--- config.mk ---
export PLATFORM = ihp-sg13g2
export DESIGN_NAME = flit_demux_n
export DESIGN_NICKNAME = d
export VERILOG_FILES = /design/src/rtl/flit_demux_n.sv
export SDC_FILE = /design/constraint.sdc
export NUM_CORES = 1
export LEC_CHECK = 0
export BUFFER_PORTS_ARGS = -buffer_cell sg13g2_buf_2
export CORE_AREA = 24 24 130 133
export DETAILED_ROUTE_END_ITERATION = 16
export DIE_AREA = 0 0 154 157
export PLACE_DENSITY = 0.63
export SLEW_MARGIN = 15
export SYNTH_ARGS = -nofsm -noshare
export SYNTH_HDL_FRONTEND = slang
export SYNTH_SLANG_ARGS = --single-unit
export TNS_END_PERCENT = 50
--- constraint.sdc ---
create_clock -name clk -period 1.1 [get_ports clk]
set_clock_uncertainty 0.05 [all_clocks]
set_input_delay 0.22 -clock clk [delete_from_list [all_inputs] [get_ports clk]]
set_output_delay 0.22 -clock clk [all_outputs]
set_load 0.1 [all_outputs]
--- src/rtl/flit_demux_n.sv ---
`default_nettype none
// ============================================================================
// Module   : flit_demux_n
// Brief    : Wormhole flit demultiplexer with head-locked routing and a
//            one-entry registered output stage. Optional per-output transfer
//            counters are enabled by defining FLIT_DEMUX_STATS_EN.
// Revision : 1.0
// ============================================================================
module flit_demux_n #(
    parameter int FLIT_W  = 32,
    parameter int NUM_OUT = 4,
    parameter int SEL_W   = 2
) (
    input  logic               clk,
    input  logic               reset,
    input  logic               in_valid,
    output logic               in_ready,
    input  logic [FLIT_W-1:0]  in_flit,
    input  logic               in_head,
    input  logic               in_tail,
    input  logic [SEL_W-1:0]   in_select,
    output logic [NUM_OUT-1:0] out_valid,
    input  logic [NUM_OUT-1:0] out_ready,
    output logic [FLIT_W-1:0]  out_flit,
    output logic               out_head,
    output logic               out_tail,
`ifdef FLIT_DEMUX_STATS_EN
    output logic [NUM_OUT*16-1:0] stat_count,
`endif
    output logic               err_drop
);

    localparam logic [SEL_W:0] c_num_out = (SEL_W+1)'(NUM_OUT);

    typedef enum logic [1:0] {
        S_IDLE = 2'd0,
        S_BODY = 2'd1,
        S_DROP = 2'd2
    } state_t;

    state_t              r_state;
    state_t              w_state_nxt;
    logic                r_buf_valid;
    logic [SEL_W-1:0]    r_buf_dest;
    logic [SEL_W-1:0]    r_lock_dest;
    logic [FLIT_W-1:0]   r_flit;
    logic                r_head;
    logic                r_tail;
    logic                r_err;

    logic [NUM_OUT-1:0]  w_dest_onehot;
    logic                w_ready_sel;
    logic                w_drain;
    logic                w_accept;
    logic                w_sel_ok;
    logic                w_load;
    logic                w_drop_err;
    logic [SEL_W-1:0]    w_load_dest;

    always_comb begin
        w_dest_onehot = '0;
        for (int i = 0; i < NUM_OUT; i++) begin
            w_dest_onehot[i] = (r_buf_dest == SEL_W'(i));
        end
    end

    assign w_ready_sel = |(out_ready & w_dest_onehot);
    assign w_drain     = r_buf_valid & w_ready_sel;
    assign in_ready    = (r_state == S_DROP) | ~r_buf_valid | w_ready_sel;
    assign w_accept    = in_valid & in_ready;
    assign w_sel_ok    = ({1'b0, in_select} < c_num_out);

    // Routing decisions are only taken on an accepted flit.
    always_comb begin
        w_state_nxt = r_state;
        w_load      = 1'b0;
        w_drop_err  = 1'b0;
        w_load_dest = r_lock_dest;
        if (w_accept) begin
            case (r_state)
                S_IDLE: begin
                    if (in_head && w_sel_ok) begin
                        w_load      = 1'b1;
                        w_load_dest = in_select;
                        if (!in_tail) w_state_nxt = S_BODY;
                    end else begin
                        w_drop_err = 1'b1;
                        if (in_head && !in_tail) w_state_nxt = S_DROP;
                    end
                end
                S_BODY: begin
                    w_load = 1'b1;
                    if (in_tail) w_state_nxt = S_IDLE;
                end
                S_DROP: begin
                    if (in_tail) w_state_nxt = S_IDLE;
                end
                default: w_state_nxt = S_IDLE;
            endcase
        end
    end

    always_ff @(posedge clk) begin
        if (reset) begin
            r_state     <= S_IDLE;
            r_buf_valid <= 1'b0;
            r_buf_dest  <= '0;
            r_lock_dest <= '0;
            r_flit      <= '0;
            r_head      <= 1'b0;
            r_tail      <= 1'b0;
            r_err       <= 1'b0;
        end else begin
            r_state <= w_state_nxt;
            r_err   <= w_drop_err;
            if (w_load) begin
                r_buf_valid <= 1'b1;
                r_buf_dest  <= w_load_dest;
                r_lock_dest <= w_load_dest;
                r_flit      <= in_flit;
                r_head      <= in_head;
                r_tail      <= in_tail;
            end else if (w_drain) begin
                r_buf_valid <= 1'b0;
            end
        end
    end

    assign out_valid = w_dest_onehot & {NUM_OUT{r_buf_valid}};
    assign out_flit  = r_flit;
    assign out_head  = r_head;
    assign out_tail  = r_tail;
    assign err_drop  = r_err;

`ifdef FLIT_DEMUX_STATS_EN
    for (genvar g = 0; g < NUM_OUT; g++) begin : g_stat
        logic [15:0] r_cnt;
        always_ff @(posedge clk) begin
            if (reset) begin
                r_cnt <= '0;
            end else if (out_valid[g] && out_ready[g] && (r_cnt != 16'hFFFF)) begin
                r_cnt <= r_cnt + 16'd1;
            end
        end
        assign stat_count[16*g +: 16] = r_cnt;
    end
`endif

endmodule
`default_nettype wire

# [After elaboration in Yosys (flattened, before gate mapping)]
# Cells that the tools add are included.
[word_totals] reg_bits=40 ramBits=0 latch_bits=0 n_memories=0 output_inout_bits=40 mem_bits_ro=0 input_bits=43 word_cells=45
[classes] n_mux=11 multipliers=0 eq_ne=8 n_lt_le_gt_ge=0 n_addsub=0 bitwise=9 n_shift=0 n_div=0 reduce_logical=10
[ops] cell="4-bit bitwise AND" n=2
[ops] cell="2-bit two-way mux" n=4
[ops] cell="4-bit AND reduction" n=2
[ops] cell="2-bit == test, second input constant" n=3
[ops] cell="3-bit inequality test, second input constant" n=2
[ops] cell="1-bit two-way mux" n=5
[ops] cell="2-bit by 1-bit == test with 1-bit output, second input constant" n=2
[ops] cell="2-bit logical NOT" n=2
[ops] cell="2-bit case mux with 2 select lines" n=1
[ops] cell="4-bit OR reduction" n=1
[ops] cell="1-bit NOT" n=3
[ops] cell="3-bit OR reduction" n=1
[ops] cell="1-bit bitwise AND" n=2
[ops] cell="2-bit by 1-bit inequality test with 1-bit output, second input constant" n=1
[ops] cell="1-bit bitwise OR" n=2
[ops] cell="1-bit case mux with 2 select lines" n=1
[ops] cell="2-bit nonzero test" n=1
[ops] cell="2-bit OR reduction" n=1
[ops] cell="1-bit logical AND" n=1
[ops] cell="1-bit logical NOT" n=1

# [Depth between registers and ports, before layout]
[depth] word_depth=7 mapped_depth=6 ltp_nobuf=4

# [Worst setup path before layout]
# No wires, ideal clock.
[synth_timing] kind="flip-flop to output port" start="register, netlist name r_lock_dest[0]" end="output out_valid[0]" stages_incl_launch_ff=3 required_time_ns=0.830 setup_slack_ns=-0.082 path_buffers=0 arrival_ns=0.912 path_cell_list="dfrbpq_1 nand2b_1 nor2_1"
[synth_lines] element="end: declaration" line_no="22" rtl="output logic [NUM_OUT-1:0] out_valid,"

==> run metrics <==
Die X=154 µm; run status=finished, violations left; hold_sp=in_head; Final Util=46.8%; LEAKAGE=0.403 µW; area of the multi-input gates=1630 µm²; Worst Hold Depth=3; Skew-Pair Late Insertion Delay=230 ps; Avg Cell Area, Syn=19.8 µm²; crit path DAT=970 ps; max-fanout violation count=0; synthesized cell area=3820 µm²; die height=157 µm; post-synthesis xor/xnor area fraction=0%; reg2reg path depth=7; CP delay by family, top=flip-flops; DRC errors left=0; Placed Instance Area=4970 µm²; Root Buffer=buf_4; Slew @ Worst Pin=226 ps; r2r setup slk=-30 ps; top cells by count, synth=nor2b_1 (73), dfrbpq_1 (40), mux2_1 (34); WP buf/inv=1; min Tclk post-route=1240 ps; first-pass GRT wire length=11.8 mm; Initial Util=34.2%; final worst slack=-137 ps; number of global-route vias before repair=1716; post-route ant nets=0; cts hold-fix bufs=0; Area Overhead vs Synth=36.9%; crit-path cells=mux2_1 -> nor2_2 -> nor2_2 -> a21o_1 -> buf_16; Final setup viols=34; slowest CP cell=dfrbpq_2; fin. max-slew vios=0; row count=28; Top cell by count, worst path=nor2_2; CTS Buffer Depth=2; critical path depth=5; Required @ worst endpoint=830 ps; hold endpoint=err_drop$_SDFF_PP0_; post-DP HPWL=6.47 mm; power per cell area=656 nW/µm²; Num CTS Buffers=9; Max rail drop VDD=0.00380 V; failing checks=setup timing; CTS tree=done; routed wire length=7.88 mm; Iteration-0 DRC Markers=49; Global Route Usage Sum=4.65%; RSZ-0062 raised after global routing=yes; GP Congestion=0.534; Fin. Hold Viols=0; CP Class=reg -> out; library cells used by synthesis=24; initial antenna violation count=0; fin nets=384; Tot Pwr=3430 µW; DR WL/cell=23.3 µm; Die Area=24200 µm²; relative slew slack=91.0%; crit share post-route=112%; Post-Place Setup Slack=-57.4 ps; Syn. warnings=1; number of max-cap violations=0; post-synthesis cell count=193; DR vias=1563; largest net degree at the start of global routing=9; register area share after synthesis=51.3%; ys flop type=dfrbpq_1; Synth area leader=dfrbpq_1; mux share of post-synthesis cell area=18.3%; crit-path max FO=3; Via density=4.61; Worst setup EP type=output pin; DR pass1 iterations=4; Antenna Cells=0; IO Pins=83; RR Startpoint=r_lock_dest[1]$_SDFFE_PP0P_; Yosys top cell area share=51.3%; # Taps=0; grt ovf=0; CTS Sinks=40; simple-gate share of the synthesized area=22.1%; clock transition at the registers of the reported paths=40 ps; FMAX=0.809 GHz; r2r endpoint=out_flit[21]$_SDFFE_PP0P_; Core Region=11200 µm²; Area contributors post-synth=dfrbpq_1 (51%), nor2b_1 (17%), mux2_1 (16%); H-Tree Depth=3; count leader, synth=nor2b_1; share of layout cells above drive strength 1=34.8%; Fillers=680; Hold Crit Class=in -> reg; Port Buffers=82; crit-path max cell delay=200 ps; main combinational cell family by area after synthesis=simple AND/OR/NAND/NOR gates; complex-gate fraction of the synthesized area=1.81%; register area=1960 µm²; critical path launch point type=register; post-layout instance area=5230 µm²; #FFs+latches synth=40
## worst max-delay path by stage
| stage | from | endpoint | slack [ps] |
|---|---|---|---|
| 6_report | r_lock_dest[1]$_SDFFE_PP0P_ | in_ready | -140 |
| 5_1_grt | r_lock_dest[1]$_SDFFE_PP0P_ | in_ready | -220 |
| 4_1_cts | r_lock_dest[1]$_SDFFE_PP0P_ | in_ready | -170 |
| 3_5_place_dp | in_valid | out_flit[6]$_SDFFE_PP0P_ | -60 |
| 3_3_place_gp | in_valid | out_flit[6]$_SDFFE_PP0P_ | -40 |
| 2_1_floorplan | r_lock_dest[0]$_SDFFE_PP0P_ | out_valid[0] | -80 |
## state kept, by name, summed over array words and instances (netlist names)
register	cells
out_flit	32
r_lock_dest	2
r_state	2
err_drop	1
out_head	1
out_tail	1
r_buf_valid	1
## tightest hold or removal path: stages
cell,delay [ps]
buf_2,70
nor2_1,40
and4_1,80
## cells in the final DEF, fill, tap and decap left out, types with 2 or more instances in the layout
master,synthesis,routed
buf_2,1,81
nor2b_1,73,73
tiehi,1,40
dfrbpq_1,40,39
mux2_1,34,34
buf_1,8,17
buf_4,0,10
buf_8,1,10
nor2_2,2,5
nor2_1,7,4
mux2_2,4,4
inv_1,3,2
o21ai_1,2,2
a221oi_1,2,2
buf_16,3,2
## layout make-up
type	count	share of cell area, %
clock buffers	9	2.50
inverters	3	0.347
multi-input cells	136	31.1
flip-flops and latches	40	37.5
tie cells	40	5.55
repair buffers	111	22.9
## kinds of logic after synthesis
family / count (synthesis)
compound gates: 6
mux: 38
simple gates: 92
flops: 40
other cells: 1
buf+inv: 16
## through the flow
stage | setup TNS, ps | std cells | hold slack, ps
floorplan | -343 | 232 | 237
global route | -3440 | 339 | 159
finish | -848 | 339 | 175
CTS | -1520 | 337 | 162
global placement | -697 | 326 | 262
detailed placement | -871 | 326 | 269
## routing by layer
metal	routed length (µm)	global-route usage [%]
Metal5	0	0
Metal4	29	0
Metal3	3720	7.78
Metal2	4140	11.3
## timing repair
action / in CTS / in global routing
pin swaps: 2 / 2
gates resized for setup: 10 / 6
setup buffers: 2 / 2
setup endpoints to repair: 7 / 39
## power by group
| group | internal [µW] | total [µW] | switching [µW] |
|---|---|---|---|
| Sequential | 2070 | 2100 | 25.9 |
| Combinational | 287 | 716 | 429 |
| Clock | 300 | 617 | 317 |
| Total | 2660 | 3430 | 772 |
(Power assumes the default switching activity.)
